**config.mk**
```make
export PLATFORM = ihp-sg13g2
export DESIGN_NAME = bsearch_engine_flat
export DESIGN_NICKNAME = d
export VERILOG_FILES = /design/src/rtl/bsearch_pkg.sv /design/src/rtl/bsearch_if.sv /design/src/rtl/bsearch_lat_ctr.sv /design/src/rtl/bsearch_engine.sv /design/src/flat_wrapper.sv
export SDC_FILE = /design/constraint.sdc
export NUM_CORES = 1
export LEC_CHECK = 0
export ABC_CLOCK_PERIOD_IN_PS = 1600
export BUFFER_PORTS_ARGS = -buffer_cell sg13g2_buf_2
export CAP_MARGIN = 20
export CORE_MARGIN = 22
export CORE_UTILIZATION = 35
export DETAILED_ROUTE_END_ITERATION = 10
export GPL_TIMING_DRIVEN = 1
export SLEW_MARGIN = 20
export SYNTH_ARGS = -nofsm -noshare
export SYNTH_HDL_FRONTEND = slang
export SYNTH_SLANG_ARGS = --single-unit
```
**constraint.sdc**
```tcl
create_clock -name clk -period 1.6 [get_ports clk]
set_input_delay 0.08 -clock clk [delete_from_list [all_inputs] [get_ports clk]]
set_output_delay 0.08 -clock clk [all_outputs]
set_load 0.05 [all_outputs]
```
**src/rtl/bsearch_pkg.sv**
```systemverilog
// bsearch_pkg: shared types and constants for the binary-search engine.
//   state_e     : engine FSM states
//   cmp_e       : result of comparing a probed entry against the key
//   MEM_LAT_MAX : largest supported memory read latency
package bsearch_pkg;

    localparam int unsigned MEM_LAT_MAX = 4;

    typedef enum logic [2:0] {
        IDLE,
        ISSUE,
        WAIT,
        COMPARE,
        DONE
    } state_e;

    typedef enum logic [1:0] {
        LT,
        GT,
        EQ
    } cmp_e;

endpackage

```
**src/rtl/bsearch_if.sv**
```systemverilog
// bsearch_if: request/result handshake plus memory read port of bsearch_engine.
//   start, key       : search request (controller -> engine)
//   busy, done       : engine status, done is a one-cycle pulse
//   found, index     : search result, held until the next accepted start
//   mem_addr, mem_rd : probe address and read strobe (engine -> memory)
//   mem_data         : read data, valid MEM_LAT cycles after mem_rd
// master = controller/memory side, slave = engine side.
interface bsearch_if #(
    parameter int unsigned DATA_W = 8,
    parameter int unsigned ADDR_W = 5
);
    logic              start;
    logic [DATA_W-1:0] key;
    logic              busy;
    logic              done;
    logic              found;
    logic [ADDR_W:0]   index;
    logic [ADDR_W-1:0] mem_addr;
    logic              mem_rd;
    logic [DATA_W-1:0] mem_data;

    modport master (
        output start, key, mem_data,
        input  busy, done, found, index, mem_addr, mem_rd
    );

    modport slave (
        input  start, key, mem_data,
        output busy, done, found, index, mem_addr, mem_rd
    );
endinterface

```
**src/rtl/bsearch_lat_ctr.sv**
```systemverilog
// bsearch_lat_ctr: reusable memory-latency down-counter.
//   clk, clr : clock, asynchronous active-low reset
//   load     : load load_val (asserted in the cycle the read is issued)
//   load_val : remaining wait cycles, i.e. read latency - 1
//   expire   : high in the last wait cycle, so the caller leaves its wait
//              state exactly when read data becomes valid
module bsearch_lat_ctr
    import bsearch_pkg::*;
#(
    parameter int unsigned CNT_W = $clog2(MEM_LAT_MAX)
) (
    input  logic             clk,
    input  logic             clr,
    input  logic             load,
    input  logic [CNT_W-1:0] load_val,
    output logic             expire
);
    logic [CNT_W-1:0] cnt_q, cnt_d;

    always_comb begin
        cnt_d = cnt_q;
        if (load)
            cnt_d = load_val;
        else if (cnt_q != '0)
            cnt_d = cnt_q - CNT_W'(1);
    end

    always_ff @(posedge clk or negedge clr) begin
        if (!clr) cnt_q <= '0;
        else      cnt_q <= cnt_d;
    end

    assign expire = (cnt_q <= CNT_W'(1));
endmodule

```
**src/rtl/bsearch_engine.sv**
```systemverilog
// bsearch_engine: binary search over an ascending-sorted synchronous-read memory.
//   clk : rising-edge clock
//   clr : asynchronous active-low reset
//   bus : bsearch_if.slave (start/key/busy/done/found/index, mem_addr/mem_rd/mem_data)
// Parameters: DATA_W entry/key width (unsigned compare), ADDR_W address width
// (DEPTH = 2**ADDR_W), MEM_LAT read latency 1..4.
// Optional macro BSEARCH_LOWER_BOUND_EN: keep searching after a match and report
// the first occurrence, or the insertion point (0..DEPTH) when absent.
module bsearch_engine
    import bsearch_pkg::*;
#(
    parameter int unsigned DATA_W  = 8,
    parameter int unsigned ADDR_W  = 5,
    parameter int unsigned MEM_LAT = 1
) (
    input  logic      clk,
    input  logic      clr,
    bsearch_if.slave  bus
);
    localparam int unsigned DEPTH = 2 ** ADDR_W;
    localparam int unsigned CNT_W = $clog2(MEM_LAT_MAX);

    state_e            state_q, state_d;
    logic [ADDR_W:0]   lo_q, lo_d, hi_q, hi_d, index_q, index_d;
    logic [ADDR_W:0]   mid;
    logic [DATA_W-1:0] key_q, key_d;
    logic              found_q, found_d;
    logic              accept, lat_expire;
    cmp_e              cmp;
`ifdef BSEARCH_LOWER_BOUND_EN
    logic              match_q, match_d;
`endif

    // lo < hi <= DEPTH while searching, so lo+hi fits in ADDR_W+1 bits.
    assign mid    = (lo_q + hi_q) >> 1;
    assign accept = bus.start && (state_q == IDLE || state_q == DONE);
    assign cmp    = (bus.mem_data < key_q) ? LT :
                    (bus.mem_data > key_q) ? GT : EQ;

    bsearch_lat_ctr #(.CNT_W(CNT_W)) u_lat_ctr (
        .clk      (clk),
        .clr      (clr),
        .load     (state_q == ISSUE),
        .load_val (CNT_W'(MEM_LAT - 1)),
        .expire   (lat_expire)
    );

    always_comb begin
        state_d = state_q;
        lo_d    = lo_q;
        hi_d    = hi_q;
        key_d   = key_q;
        found_d = found_q;
        index_d = index_q;
`ifdef BSEARCH_LOWER_BOUND_EN
        match_d = match_q;
`endif
        unique case (state_q)
            IDLE, DONE: begin
                state_d = IDLE;
                if (accept) begin
                    state_d = ISSUE;
                    lo_d    = '0;
                    hi_d    = (ADDR_W+1)'(DEPTH);
                    key_d   = bus.key;
                    found_d = 1'b0;
                    index_d = '0;
`ifdef BSEARCH_LOWER_BOUND_EN
                    match_d = 1'b0;
`endif
                end
            end
            ISSUE:   state_d = (MEM_LAT > 1) ? WAIT : COMPARE;
            WAIT:    if (lat_expire) state_d = COMPARE;
            COMPARE: begin
                unique case (cmp)
                    LT: lo_d = mid + (ADDR_W+1)'(1);
                    GT: hi_d = mid;
                    default: begin
`ifdef BSEARCH_LOWER_BOUND_EN
                        match_d = 1'b1;
                        hi_d    = mid;
`else
                        found_d = 1'b1;
                        index_d = mid;
`endif
                    end
                endcase
`ifdef BSEARCH_LOWER_BOUND_EN
                if (lo_d == hi_d) begin
                    state_d = DONE;
                    found_d = match_d;
                    index_d = lo_d;
                end else begin
                    state_d = ISSUE;
                end
`else
                state_d = (cmp == EQ || lo_d == hi_d) ? DONE : ISSUE;
`endif
            end
            default: state_d = IDLE;
        endcase
    end

    always_ff @(posedge clk or negedge clr) begin
        if (!clr) begin
            state_q <= IDLE;
            lo_q    <= '0;
            hi_q    <= '0;
            key_q   <= '0;
            found_q <= 1'b0;
            index_q <= '0;
`ifdef BSEARCH_LOWER_BOUND_EN
            match_q <= 1'b0;
`endif
        end else begin
            state_q <= state_d;
            lo_q    <= lo_d;
            hi_q    <= hi_d;
            key_q   <= key_d;
            found_q <= found_d;
            index_q <= index_d;
`ifdef BSEARCH_LOWER_BOUND_EN
            match_q <= match_d;
`endif
        end
    end

    // Status and probe outputs decode the state register directly so that an
    // asynchronous reset drops them immediately.
    assign bus.busy     = (state_q == ISSUE) || (state_q == WAIT) || (state_q == COMPARE);
    assign bus.done     = (state_q == DONE);
    assign bus.mem_rd   = (state_q == ISSUE);
    assign bus.mem_addr = (state_q == ISSUE) ? mid[ADDR_W-1:0] : '0;
    assign bus.found    = found_q;
    assign bus.index    = index_q;
endmodule
```
**src/flat_wrapper.sv**
```systemverilog
// flat-port wrapper written by rule: the top's interface ports become plain ports
module bsearch_engine_flat import bsearch_pkg::*;
#(
    parameter int unsigned DATA_W  = 8,
    parameter int unsigned ADDR_W  = 5,
    parameter int unsigned MEM_LAT = 1
)
  (clk, clr, bus_start, bus_key, bus_mem_data, bus_busy, bus_done, bus_found, bus_index, bus_mem_addr, bus_mem_rd);
  bsearch_if #(.DATA_W(DATA_W), .ADDR_W(ADDR_W)) bus_i ();
  input  logic clk;
  input  logic clr;
  input wire logic [$bits(bus_i.start)-1:0] bus_start;
  input wire logic [$bits(bus_i.key)-1:0] bus_key;
  input wire logic [$bits(bus_i.mem_data)-1:0] bus_mem_data;
  output wire logic [$bits(bus_i.busy)-1:0] bus_busy;
  output wire logic [$bits(bus_i.done)-1:0] bus_done;
  output wire logic [$bits(bus_i.found)-1:0] bus_found;
  output wire logic [$bits(bus_i.index)-1:0] bus_index;
  output wire logic [$bits(bus_i.mem_addr)-1:0] bus_mem_addr;
  output wire logic [$bits(bus_i.mem_rd)-1:0] bus_mem_rd;
  assign bus_i.start = bus_start;
  assign bus_i.key = bus_key;
  assign bus_i.mem_data = bus_mem_data;
  assign bus_busy = bus_i.busy;
  assign bus_done = bus_i.done;
  assign bus_found = bus_i.found;
  assign bus_index = bus_i.index;
  assign bus_mem_addr = bus_i.mem_addr;
  assign bus_mem_rd = bus_i.mem_rd;
  bsearch_engine #(.DATA_W(DATA_W), .ADDR_W(ADDR_W), .MEM_LAT(MEM_LAT)) u_core (.clk(clk), .clr(clr), .bus(bus_i));
endmodule
```
==> Word-level counts from Yosys, hierarchy flattened <==
Index checks and enable logic that the tools add are counted.
{ "op_classes": {"addsub": 3, "n_lt_le_gt_ge": 3, "eq_ne": 10, "n_mux": 22, "n_reduce_logical": 15} }
{ "ops": {"columns": ["operator", "count"], "rows": [
  ["6-bit two-way mux", 7],
  ["6-bit one-hot mux with 2 select lines", 3],
  ["3-bit one-hot mux with 4 select lines", 1],
  ["8-bit greater-than comparator", 1],
  ["8-bit < comparator", 1],
  ["2-bit two-way mux", 4],
  ["5-bit by 1-bit adder with 6-bit output, second input constant", 1],
  ["6-bit adder", 1],
  ["3-bit by 2-bit == test with 1-bit output, second input constant", 2],
  ["6-bit == test", 1],
  ["3-bit two-way mux", 2],
  ["2-bit nonzero test", 3],
  ["5-bit two-way mux", 1],
  ["1-bit logical OR", 4],
  ["2-bit by 1-bit inequality test with 1-bit output, second input constant", 2],
  ["2-bit AND reduction", 2],
  ["2-bit OR reduction", 2],
  ["3-bit by 1-bit == test with 1-bit output, second input constant", 1],
  ["3-bit == test, second input constant", 1],
  ["3-bit zero test", 1],
  ["1-bit two-way mux", 3],
  ["3-bit AND reduction", 1],
  ["2-bit by 1-bit == test with 1-bit output, second input constant", 1],
  ["2-bit == test, second input constant", 1],
  ["6 further kinds", 6]
]} }
{ "word_totals": {"regBits": 32, "input_bits": 19, "out_inout_bits": 15, "wordCells": 60} }

==> Depth between registers and ports, before layout <==
Gate-level depths: netlist (run 1).
{ "logic_depth": {"word_depth": 10, "ltp_mapped": 11, "mapped_depth_nobuf": 9} }

==> Cells and area by module <==
Synthesis (run 1) repeated with hierarchy kept, for this count alone.
{ "hier_totals": {"cells_unflattened": 251, "area_unflattened_um2": 3771.9} }
{ "modules_own_cells": {"columns": ["module", "n_inst", "cells_per_inst", "area_each_um2"], "rows": [
  ["bsearch_engine", 1, 242, 3619.5],
  ["bsearch_lat_ctr", 1, 9, 152.4]
]} }

==> Least setup slack after synthesis (run 1) <==
OpenSTA, ideal clock, no wires.
{ "synth_path": {"path_kind": "register -> register", "startpoint": "reg u_core.lo_q[0]", "endpoint": "reg u_core.state_q[0]", "arrival_time_ns": 1.471, "t_required_ns": 1.481, "setup_slack_ns": 0.010, "stages_incl_launch_ff": 11, "n_path_buf": 1, "period_less_slack_ns": 1.590, "path_cell_list": "dfrbpq_1 -> nand3_1 -> a221oi_1 -> buf_2 -> o21ai_1 -> xnor2_1 -> or3_1 -> and4_1 -> or4_1 -> nand3_1 -> a21o_1"} }
{ "synth_between": {"elab_chain_cells": 8, "elab_cells_between_ends": 10, "classes_between": "2 x add/sub; 1 x eq/ne; 6 x mux; 1 x reduce/logical"} }
{ "synth_lines": {"columns": ["item", "line", "text"], "rows": [
  ["start: declaration", "bsearch_engine.sv:24", "logic [ADDR_W:0] lo_q, lo_d, hi_q, hi_d, index_q, index_d;"],
  ["start signal: assignment", "bsearch_engine.sv:118", "lo_q <= lo_d;"],
  ["6-bit adder", "bsearch_engine.sv:35", "assign mid = (lo_q + hi_q) >> 1;"],
  ["5-bit by 1-bit adder with 6-bit output", "bsearch_engine.sv:77", "LT: lo_d = mid + (ADDR_W+1)'(1);"],
  ["6-bit two-way mux", "bsearch_engine.sv:76", "unique case (cmp)"],
  ["6-bit two-way mux", "bsearch_engine.sv:58", "unique case (state_q)"],
  ["6-bit == test *", "bsearch_engine.sv:98", "state_d = (cmp == EQ || lo_d == hi_d) ? DONE : ISSUE;"],
  ["1-bit logical OR *", "bsearch_engine.sv:98", null],
  ["3-bit two-way mux *", "bsearch_engine.sv:98", null],
  ["3-bit one-hot mux with 4 select lines *", "bsearch_engine.sv:58", null],
  ["end signal: assignment", "bsearch_engine.sv:117", "state_q <= state_d;"],
  ["end: declaration", "bsearch_engine.sv:23", "state_e state_q, state_d;"]
]} }
Every way passes the cells marked *; elsewhere a longest branch is shown, timed or not. The select of a mux whose other input is x is not followed.
A chain may end at the register's enable or synchronous reset.

==> Worst setup path in the final report (run 1) <==
{ "layout_path": {"startpoint": "reg u_core.lo_q[1]", "endpoint": "reg u_core.state_q[0]"} }
The elaborated chain is that of the path after synthesis.

==> results of run 1 <==
-- through the flow --
stage | util, % | TNS [ns] | setup slack, ns
after floorplan | - | 0 | 0.0103
after global placement | 42.2 | -0.144 | -0.0844
after detailed placement | 42.2 | -0.295 | -0.165
after CTS | 43.9 | -0.167 | -0.0974
after global routing | 45.0 | -0.680 | -0.286
final | 45.0 | -0.195 | -0.117
-- logic make-up (layout without fill, tap and decap cells) --
kind of cell    after synthesis  in the layout
simple gates                 96             96
flops                        31             31
mux                           8              8
other cells                   1              1
compound gates               61             61
buf+inv                      36            136
xor+xnor                     30             30
-- flip-flops by register name (all words and copies together), names as in the netlist --
register	count
u_core.lo_q	6
u_core.state_q	3
u_core.hi_q	6
u_core.bus.found	1
u_core.u_lat_ctr.cnt_q	2
u_core.key_q	8
u_core.bus.index	5
-- worst max path at each step --
stage | start | end | slack (ns) | cells past startpoint
after floorplan | u_core.lo_q[0]$_DFFE_PN0P_ | u_core.state_q[0]$_DFFE_PN0P_ | 0.01 | 10
after global placement | u_core.lo_q[1]$_DFFE_PN0P_ | u_core.state_q[0]$_DFFE_PN0P_ | -0.08 | 10
after detailed placement | u_core.hi_q[0]$_DFFE_PN0P_ | u_core.state_q[0]$_DFFE_PN0P_ | -0.16 | 10
after CTS | u_core.lo_q[0]$_DFFE_PN0P_ | u_core.state_q[0]$_DFFE_PN0P_ | -0.1 | 11
after global routing | u_core.hi_q[0]$_DFFE_PN0P_ | u_core.state_q[0]$_DFFE_PN0P_ | -0.29 | 11
final | u_core.lo_q[1]$_DFFE_PN0P_ | u_core.state_q[0]$_DFFE_PN0P_ | -0.12 | 12
-- per-layer routing --
layer / vias up / global-route usage (%)
Metal5: - / 0
Metal4: 4 / 0
Metal3: 48 / 8.63
Metal2: 991 / 12.9
Metal1: 1122 / -
-- Yosys cell counts (3+ instances only) --
master | instances | area [um2]
a21o_1 | 7 | 88.9
a21oi_1 | 15 | 136
a221oi_1 | 8 | 116
a22oi_1 | 12 | 130
and2_1 | 7 | 63.5
and3_1 | 3 | 38.1
buf_1 | 9 | 65.3
buf_8 | 3 | 70.8
dfrbpq_1 | 31 | 1520
inv_1 | 22 | 120
mux2_1 | 8 | 145
nand2_1 | 18 | 131
nand2b_1 | 8 | 72.6
nand3_1 | 6 | 54.4
nor2_1 | 16 | 116
nor2b_1 | 8 | 72.6
nor3_1 | 12 | 109
o21ai_1 | 18 | 163
or2_1 | 5 | 45.4
or3_1 | 3 | 38.1
xnor2_1 | 26 | 377
xor2_1 | 4 | 58.1
-- final cells by class --
type	instances	area, um2	share of cell area [%]
inverters	22	120	2.48
multi-input cells	195	2120	44.0
tie cells	1	7.26	0.150
clock buffers	9	131	2.71
repair buffers	104	905	18.8
flip-flops and latches	31	1530	31.7
clock inverters	1	5.44	0.113
-- cells in the final DEF, fill, tap and decap left out, drive strengths merged --
master | synthesis | final
tielo | 1 | 1
buf | 14 | 113
xnor2 | 26 | 26
a21o | 7 | 7
o21ai | 18 | 18
nand2b | 8 | 8
and4 | 1 | 1
dfrbpq | 31 | 31
inv | 22 | 23
or4 | 1 | 1
nand4 | 2 | 2
a221oi | 8 | 8
nor4 | 2 | 2
or3 | 3 | 3
mux2 | 8 | 8
a21oi | 16 | 16
or2 | 5 | 5
nand3 | 6 | 6
nor3 | 13 | 13
and2 | 7 | 7
nand2 | 18 | 18
xor2 | 4 | 4
a22oi | 12 | 12
nor2b | 8 | 8
nor2 | 17 | 17
and3 | 4 | 4
nand3b | 1 | 1
-- what timing repair did --
item                       in CTS  in global routing
pin swaps                       8                 10
setup endpoints to repair       2                 16
gates resized for setup         6                 14
setup buffers                   4                  7
-- power by group --
group | total (mW) | switching [mW] | internal, mW
registers | 1.55 | 0.134 | 1.42
clock network | 0.404 | 0.196 | 0.207
logic | 2.23 | 1.24 | 0.986
total | 4.18 | 1.57 | 2.61
==> impl_results.md, run 1 <==
- Crit-path most repeated cell: a221oi_1
- Post-synth net total: 282
- Main synth FF type: dfrbpq_1
- Static leakage: 396 nW
- Clk buf depth: 2
- Share of cells above drive strength 1: 19.3%
- CP Max Fanout: 4
- CTS tree: done
- Post-Synthesis Cell Area: 3910 um2
- Initial core utilization: 36.4%
- Post-detailed-route DRC marker count: 0
- Die Wd: 150 um
- R2R setup slack: -0.12 ns
- Largest net degree at the start of global routing: 9
- Hold Path Sink: u_core.key_q[0]$_DFFE_PN0P_
- # setup viols final: 2
- Final setup margin: -0.117 ns
- Clk slew on worst S/H paths: 0.04 ns
- Layout Nets: 383
- Fin. max-slew vios: 0
- Clock Sink Count: 31
- Post-CTS Hold Buffers: 0
- Post-DP HPWL: 6420 um
- DRT Pass-1 Iters: 4
- Worst setup EP type: flop
- Die ar.: 22400 um2
- MaxCap Viol Count: 0
- Final wirelength: 8340 um
- Critical path's largest stage delay: 0.20 ns
- Final Cell Area: 4820 um2
- Overall routing resource usage: 5.25%
- Post-synthesis simple-gate area fraction: 22.4%
- WP data arrival: 1.83 ns
- RSZ-0062 raised after global routing: true
- Pins over their fanout limit: 0
- CP cell instances: buf_8, a21oi_2, a221oi_1, buf_2, buf_1, xnor2_1, xnor2_1, a221oi_1, a21o_1, a221oi_1, nand3_1, a21o_1
- ANT nets after route: 0
- Largest family of logic cells by synthesized area: simple AND/OR/NAND/NOR gates
- Yosys reg bits: 31
- Syn_area_per_cell: 14.9 um2
- PwrDens: 867 nW/um2
- N_taps: 0
- Slew @ Worst Pin: 0.238 ns
- Failing checks: setup timing
- Outcome: finished, violations left
- Tot Pwr: 4.18 mW
- Reg2reg start: u_core.lo_q[1]$_DFFE_PN0P_
- Core ar.: 10700 um2
- Maximum vdd drop: 0.00509 V
- Path type of the worst setup path: reg2reg
- Fin crit share: 107%
- Max Used Layer: Metal5
- Rel. slew slack: 90.5%
- DR WL Metal4: 292 um
- Input/output buffers: 32
- Startpoint types: flop
- Area growth syn-to-layout: 23.5%
- DRT iter0 DRCs: 92
- Crit path buffers/inverters: 3
- Root Buffer: buf_4
- Worst clock skew: 0.00640 ns
- HP Start: bus_key[0]
- Xor/xnor cell area share of the yosys netlist: 11.1%
- Maximum clock rate: 0.582 GHz
- Vias per cell: 5.96
- Later-pin clock latency in the skew report: 0.22 ns
- Placer Congestion: 0.506
- Vias in the first global route: 2207
- Compound-Gate Fraction of Synth Area: 16.6%
- CTS Buf Count: 9
- FILL cells: 653
- H-tree Lvls: 3
- Cell Count Post-Placement: 345
- Post-synthesis mux area share: 3.72%
- Fin cells: 363
- Placed Area: 4530 um2
- Vias: 2165
- Count of cell types in the netlist: 34
- Total grt overflow: 0
- Rows: 27
- Worst reg2reg path depth: 12
- Required @ worst endpoint: 1.71 ns
- Hold WS: 0.0494 ns
- Worst R2R End: u_core.state_q[0]$_DFFE_PN0P_
- Antenna violations before repair: 0
- HP Class: in2reg
- WL Metal3: 3700 um
- First-pass GRT wire length: 13000 um
- WL Metal2: 4290 um
- Worst path top cell family by delay: compound AO/OA/AOI/OAI gates
- Die Ht: 150 um
- Slowest CP cell: dfrbpq_2
- Sequential fraction of the synthesis area: 38.9%
- Hold depth: 2
- Syn Inst Count: 263
- Wire per inst: 23.0 um
- Final Hold Fails: 0
- Fin crit period: 1.72 ns
- Warnings from Yosys: 1
- Top Ports: 34
- Diode count: 0
No activity file was read; power rests on OpenSTA's default activity.
==> run 2: changes to the inputs <==
--- a/config.mk
+++ b/config.mk
@@ -12,6 +12,7 @@
 export CORE_UTILIZATION = 35
 export DETAILED_ROUTE_END_ITERATION = 10
 export GPL_TIMING_DRIVEN = 1
+export PLACE_DENSITY_LB_ADDON = 0.08
 export SLEW_MARGIN = 20
 export SYNTH_ARGS = -nofsm -noshare
 export SYNTH_HDL_FRONTEND = slang
==> run 2 against run 1 <==
  * The flow still finishes with violations (setup timing)
  * Global-route usage increased by 0.18 points
  * Via count down 3.8%
  * Total power is 2.1% higher
  * Combinational power grew 4%
  * Hold slack got worse by 0.0062 ns
  * Flip-flop and latch count did not move
  * Sequential share of layout area shrank 0.45 points
  * Largest cell class unchanged
  * Largest power group unchanged
==> impl_results.md, run 2 (synthesis results as in run 1) <==
- R2R setup slack: -0.03 ns (was -0.12 ns)
- Clock Sink Count: 31 (unchanged)
- Die Wd: 150 um (unchanged)
- Maximum vdd drop: 0.0100 V (was 0.00509 V)
- WP data arrival: 1.75 ns (was 1.83 ns)
- Largest register FFs: 8 (unchanged)
- Slowest CP cell: dfrbpq_1 (was dfrbpq_2)
- Placed Area: 4560 um2 (was 4530 um2)
- Startpoint types: flop (unchanged)
- Outcome: finished, violations left (unchanged)
- Post-DP HPWL: 6670 um (was 6420 um)
- Layout Nets: 385 (was 383)
- Diode count: 0 (unchanged)
- Total grt overflow: 0 (unchanged)
- Placer Congestion: 0.495 (was 0.506)
- CP cell instances: buf_4, buf_1, xnor2_1, buf_1, a21o_1, a22oi_1, nand4_1, a221oi_1, nand3_1, a21o_1 (was buf_8, a21oi_2, a221oi_1, buf_2, buf_1, xnor2_1, xnor2_1, a221oi_1, a21o_1, a221oi_1, nand3_1, a21o_1)
- HP Class: in2reg (unchanged)
- Final setup margin: -0.0317 ns (was -0.117 ns)
- Failing checks: setup timing (unchanged)
- Slew @ Worst Pin: 0.250 ns (was 0.238 ns)
- Worst reg2reg path depth: 10 (was 12)
- Reg2reg start: u_core.lo_q[2]$_DFFE_PN0P_ (was u_core.lo_q[1]$_DFFE_PN0P_)
- Largest regs: u_core.key_q: 8 flops, u_core.hi_q: 6 flops, u_core.lo_q: 6 flops (unchanged)
- Total negative slack: -0.0317 ns (was -0.195 ns)
- ANT nets after route: 0 (unchanged)
- Most flops, register: u_core.key_q (unchanged)
- WL Metal2: 4530 um (was 4290 um)
- Post-detailed-route DRC marker count: 0 (unchanged)
- Fin crit period: 1.63 ns (was 1.72 ns)
- Area growth syn-to-layout: 24.8% (was 23.5%)
- PwrDens: 876 nW/um2 (was 867 nW/um2)
- Core ar.: 10700 um2 (unchanged)
- Fin crit share: 102% (was 107%)
- Share of cells above drive strength 1: 19.2% (was 19.3%)
- Clk buf depth: 2 (unchanged)
- Final wirelength: 8440 um (was 8340 um)
- Worst setup EP type: flop (unchanged)
- WL Metal3: 3740 um (was 3700 um)
- Pins over their fanout limit: 0 (unchanged)
- Tot Pwr: 4.27 mW (was 4.18 mW)
- CP Max Fanout: 7 (was 4)
- Overall routing resource usage: 5.44% (was 5.25%)
- DRT Pass-1 Iters: 4 (unchanged)
- First-pass GRT wire length: 13200 um (was 13000 um)
- Antenna violations before repair: 0 (unchanged)
- Initial core utilization: 36.4% (unchanged)
- Root Buffer: buf_4 (unchanged)
- Vias per cell: 5.71 (was 5.96)
- Die ar.: 22400 um2 (unchanged)
- Static leakage: 385 nW (was 396 nW)
- Hold WS: 0.0432 ns (was 0.0494 ns)
- Setup slack after placement: -0.0894 ns (was -0.165 ns)
- Post-CTS Hold Buffers: 0 (unchanged)
- Final Hold Fails: 0 (unchanged)
- Fin cells: 365 (was 363)
- CTS Buf Count: 9 (unchanged)
- Rows: 27 (unchanged)
- Worst setup path endpoint: u_core.state_q[0]$_DFFE_PN0P_ (unchanged)
- FILL cells: 682 (was 653)
- Vias: 2083 (was 2165)
- Worst R2R End: u_core.state_q[0]$_DFFE_PN0P_ (unchanged)
- Path type of the worst setup path: reg2reg (unchanged)
- DR WL Metal4: 167 um (was 292 um)
- Worst clock skew: 0.00514 ns (was 0.00640 ns)
- Fin. max-slew vios: 0 (unchanged)
- CP startpoint: u_core.lo_q[2]$_DFFE_PN0P_ (was u_core.lo_q[1]$_DFFE_PN0P_)
- Commonest cells after routing, fill and taps aside: buf_1, buf_2, dfrbpq_1 (was buf_1, buf_2, xnor2_1)
- CTS tree: done (unchanged)
- Vias in the first global route: 2116 (was 2207)
- Rel. slew slack: 90.0% (was 90.5%)
- Wire per inst: 23.1 um (was 23.0 um)
- Required @ worst endpoint: 1.72 ns (was 1.71 ns)
- Critical path's largest stage delay: 0.22 ns (was 0.20 ns)
- DRT iter0 DRCs: 102 (was 92)
- Cell Count Post-Placement: 345 (unchanged)
- Clk slew on worst S/H paths: 0.04 ns (about the same)
- Maximum clock rate: 0.613 GHz (was 0.582 GHz)
- MaxCap Viol Count: 0 (unchanged)
- H-tree Lvls: 3 (unchanged)
- Top Ports: 34 (unchanged)
- Later-pin clock latency in the skew report: 0.23 ns (was 0.22 ns)
- Largest net degree at the start of global routing: 9 (unchanged)
- Commonest non-fill, non-tap cell in the layout: buf_1 (unchanged)
- RSZ-0062 raised after global routing: true (unchanged)
- # setup viols final: 1 (was 2)
- Die Ht: 150 um (unchanged)
- Final Cell Area: 4880 um2 (was 4820 um2)
- N_taps: 0 (unchanged)
- Fin util: 45.5% (was 45.0%)
- Input/output buffers: 32 (unchanged)
-- run 2: repair_timing --
action / 4_1_cts / 5_1_grt
pin swaps: 11 / 10
setup buffers: 8 / 4
endpoints found under the setup margin: 4 / 9
resized for setup: 11 / 14
-- run 2: cell type report --
| class | instances | area (um2) | share of cell area (%) |
|---|---|---|---|
| clock buffer | 9 | 131 | 2.68 |
| clock inverter | 1 | 5.44 | 0.112 |
| inverter | 22 | 120 | 2.46 |
| multi-input combinational | 195 | 2110 | 43.3 |
| sequential | 31 | 1530 | 31.3 |
| tie | 1 | 7.26 | 0.149 |
| timing repair buffer | 106 | 974 | 20.0 |
-- run 2: report_power, final --
group	internal, mW	total (mW)	switching [mW]
combinational	1.08	2.33	1.25
clock	0.207	0.396	0.188
sequential	1.41	1.55	0.135
-- run 2: layer usage --
metal   vias up  share of wire (%)  track usage, %
Metal4        0                2.0          0.0421
Metal2      914                 54            13.7
Metal1     1131                  -               -
Metal5        -                  0               0
Metal3       38                 44            8.65
-- run 2: worst min path at each step --
stage                                                startpoint                                     to  slack (ns)  cells past startpoint
after floorplan                                             clr           u_core.bus.found$_DFFE_PN0P_        0.18                      0
after global placement    u_core.u_lat_ctr.cnt_q[0]$_DFFE_PN0P_  u_core.u_lat_ctr.cnt_q[0]$_DFFE_PN0P_        0.25                      1
after detailed placement  u_core.u_lat_ctr.cnt_q[0]$_DFFE_PN0P_  u_core.u_lat_ctr.cnt_q[0]$_DFFE_PN0P_        0.25                      1
after CTS                                            bus_key[7]            u_core.key_q[7]$_DFFE_PN0P_        0.03                      2
after global routing                                 bus_key[1]            u_core.key_q[1]$_DFFE_PN0P_       0.009                      2
final                                                bus_key[0]            u_core.key_q[0]$_DFFE_PN0P_        0.04                      2
-- run 2: worst max-delay path, delay by kind of cell, from the launching register on --
kind                      cells  cell delay, ns
DFF                           1            0.22
AOI/OAI and AO/OA             4            0.50
and+or+nand+nor               2            0.30
xor gates and xnor gates      1            0.14
buffers and inverters         3            0.35
==> run 3: changes to the inputs <==
--- a/config.mk
+++ b/config.mk
@@ -10,6 +10,7 @@
 export CAP_MARGIN = 20
 export CORE_MARGIN = 22
 export CORE_UTILIZATION = 35
+export CTS_BUF_LIST = sg13g2_buf_16
 export DETAILED_ROUTE_END_ITERATION = 10
 export GPL_TIMING_DRIVEN = 1
 export PLACE_DENSITY_LB_ADDON = 0.08
==> run 3 against run 2 <==
  * Combinational power about the same
  * Critical path type unchanged
  * Global-route usage is essentially flat
  * Die area stayed put
  * Critical endpoint unchanged
  * Count of clock-buffer cells in the layout is the same
  * Largest cell class unchanged
  * Hold slack improved by 0.069 ns
  * Via count hardly changed
  * Non-clock buffer count rose by 1
  * The run still ends with setup timing unresolved
==> impl_results.md, run 3 (synthesis results as in run 1) <==
- CTS Buf Count: 9 (unchanged)
- HP Start: bus_key[5] (was bus_key[0])
- Hold depth: 2 (unchanged)
- Rows: 27 (unchanged)
- Fin crit period: 1.63 ns (about the same)
- Maximum vdd drop: 0.00831 V (was 0.0100 V)
- Largest register FFs: 8 (unchanged)
- Tot Pwr: 4.98 mW (was 4.27 mW)
- # setup viols final: 1 (unchanged)
- WP data arrival: 1.67 ns (was 1.75 ns)
- Layout Nets: 386 (was 385)
- Commonest cells after routing, fill and taps aside: buf_1, buf_2, dfrbpq_1 (unchanged)
- Initial core utilization: 36.4% (unchanged)
- Placed Area: 4560 um2 (unchanged)
- Clk slew on worst S/H paths: 0.02 ns (was 0.04 ns)
- Final setup margin: -0.0296 ns (was -0.0317 ns)
- Reg2reg start: u_core.lo_q[2]$_DFFE_PN0P_ (unchanged)
- FILL cells: 653 (was 682)
- CTS tree: done (unchanged)
- Clock power frac: 22.2% (was 9.3%)
- Slowest CP cell: dfrbpq_1 (unchanged)
- Vias per cell: 5.69 (was 5.71)
- Die ar.: 22400 um2 (unchanged)
- CP Max Fanout: 7 (unchanged)
- N_taps: 0 (unchanged)
- Static leakage: 379 nW (was 385 nW)
- Die Wd: 150 um (unchanged)
- Root Buffer: buf_16 (was buf_4)
- Required @ worst endpoint: 1.64 ns (was 1.72 ns)
- Critical path's largest stage delay: 0.21 ns (was 0.22 ns)
- Placer Congestion: 0.495 (unchanged)
- Final wirelength: 8400 um (was 8440 um)
- Total negative slack: -0.0296 ns (was -0.0317 ns)
- Hold Path Sink: u_core.key_q[5]$_DFFE_PN0P_ (was u_core.key_q[0]$_DFFE_PN0P_)
- Rel. slew slack: 90.2% (was 90.0%)
- Commonest non-fill, non-tap cell in the layout: buf_1 (unchanged)
- RSZ-0062 raised after global routing: true (unchanged)
- Flop pwr share: 31.2% (was 36.2%)
- Pins over their fanout limit: 0 (unchanged)
- Worst path top cell family by delay: compound AO/OA/AOI/OAI gates (unchanged)
- DRT iter0 DRCs: 89 (was 102)
- ANT nets after route: 0 (unchanged)
- First-pass GRT wire length: 13100 um (was 13200 um)
- Path type of the worst setup path: reg2reg (unchanged)
- Maximum clock rate: 0.614 GHz (was 0.613 GHz)
- Final Cell Area: 5140 um2 (was 4880 um2)
- Clk buf depth: 2 (unchanged)
- Core ar.: 10700 um2 (unchanged)
- Vias: 2081 (was 2083)
- Clock Sink Count: 31 (unchanged)
- Largest regs: u_core.key_q: 8 flops, u_core.hi_q: 6 flops, u_core.lo_q: 6 flops (unchanged)
- Comb pwr share: 46.7% (was 54.5%)
- Post-DP HPWL: 6670 um (unchanged)
- Int Pwr: 3.31 mW (was 2.70 mW)
- Worst reg2reg path depth: 10 (unchanged)
- Worst clock skew: 0.00332 ns (was 0.00514 ns)
- Antenna violations before repair: 0 (unchanged)
- Worst setup EP type: flop (unchanged)
- Fin cells: 366 (was 365)
- Cell Count Post-Placement: 345 (unchanged)
- Busiest grt layer: Metal2 (unchanged)
- Top Ports: 34 (unchanged)
- Hold WS: 0.112 ns (was 0.0432 ns)
- Worst R2R End: u_core.state_q[0]$_DFFE_PN0P_ (unchanged)
- NetSw: 1.67 mW (was 1.57 mW)
- CP cell instances: buf_4, buf_1, xnor2_1, buf_1, a21o_1, a22oi_1, nand4_1, a221oi_1, nand3_1, a21o_1 (unchanged)
- HP Class: in2reg (unchanged)
- PwrDens: 968 nW/um2 (was 876 nW/um2)
- Area growth syn-to-layout: 31.7% (was 24.8%)
- Total grt overflow: 0 (unchanged)
- Diode count: 0 (unchanged)
- Outcome: finished, violations left (unchanged)
- DRT Pass-1 Iters: 4 (unchanged)
- MaxCap Viol Count: 0 (unchanged)
- Metal3 Use GR: 8.47% (was 8.65%)
- H-tree Lvls: 3 (unchanged)
- Final Hold Fails: 0 (unchanged)
- Vias in the first global route: 2102 (was 2116)
- Metal4 usage: 0% (was 0.0421%)
- Die Ht: 150 um (unchanged)
- Post-detailed-route DRC marker count: 0 (unchanged)
- R2R setup slack: -0.03 ns (about the same)
- Fin util: 47.9% (was 45.5%)
- Fin. max-slew vios: 0 (unchanged)
- Startpoint types: flop (unchanged)
- Failing checks: setup timing (unchanged)
- Switching share of power: 33.6% (was 36.8%)
- Later-pin clock latency in the skew report: 0.16 ns (was 0.23 ns)
- Slew @ Worst Pin: 0.246 ns (was 0.250 ns)
- Setup slack after placement: -0.0894 ns (unchanged)
- Input/output buffers: 32 (unchanged)
- Crit path buffers/inverters: 3 (unchanged)
- GR Util Metal2: 13.9% (was 13.7%)
- Most flops, register: u_core.key_q (unchanged)
- Share of cells above drive strength 1: 19.4% (was 19.2%)
- Overall routing resource usage: 5.43% (was 5.44%)
- Fin crit share: 102% (about the same)
- Wire per inst: 23.0 um (was 23.1 um)
- Largest net degree at the start of global routing: 9 (unchanged)
-- run 3: cell types whose count changed in the layout (fill, tap and decap cells not counted) --
cell    previous run  this run
buf_1             56        57
buf_8              6         5
and2_1             7         6
buf_16             0         9
and2_2             0         1
buf_2             39        41
buf_4             14         4
-- run 3: repair_timing --
item                                    CTS  global route
pin swaps                                10            11
hold buffers                              0             0
resized for setup                        10            13
setup buffers                             6             7
endpoints found under the setup margin    3             4
-- run 3: worst register-to-register path: cells and delay by family, from the launching register on --
family | cells | stage delay [ns]
simple gates | 2 | 0.30
compound gates | 4 | 0.51
flops | 1 | 0.21
buf+inv | 3 | 0.36
xor+xnor | 1 | 0.14
-- run 3: area by class of cell --
class	instances	area [um2]	share of cell area, %
timing repair buffer	107	962	18.7
multi-input combinational	195	2120	41.1
tie	1	7.26	0.141
clock buffer	9	408	7.94
clock inverter	1	5.44	0.106
sequential	31	1530	29.7
inverter	22	120	2.33
-- run 3: worst max-delay path by stage --
stage	from	to	cells past startpoint
after floorplan	u_core.lo_q[0]$_DFFE_PN0P_	u_core.state_q[0]$_DFFE_PN0P_	10
final	u_core.lo_q[2]$_DFFE_PN0P_	u_core.state_q[0]$_DFFE_PN0P_	10
after CTS	u_core.lo_q[0]$_DFFE_PN0P_	u_core.state_q[0]$_DFFE_PN0P_	11
after global routing	u_core.lo_q[2]$_DFFE_PN0P_	u_core.state_q[0]$_DFFE_PN0P_	10
after global placement	u_core.lo_q[1]$_DFFE_PN0P_	u_core.state_q[0]$_DFFE_PN0P_	10
after detailed placement	u_core.lo_q[1]$_DFFE_PN0P_	u_core.state_q[0]$_DFFE_PN0P_	11
-- run 3: power by group through the flow --
stage,Sequential [mW],Combinational (mW),Clock [mW]
final,1.55,2.32,1.10
after global routing,1.57,2.55,1.16
after CTS,1.55,2.23,1.12
after detailed placement,1.54,2.15,0
after global placement,1.54,2.15,0
after floorplan,1.57,1.41,0
-- run 3: metal layers --
layer   vias to the layer above  wire length [um]  part of all wire, %
Metal2                      913              4580                   55
Metal5                        -                 0                    0
Metal4                        0               167                  2.0
Metal1                     1137                 -                    -
Metal3                       31              3650                   43
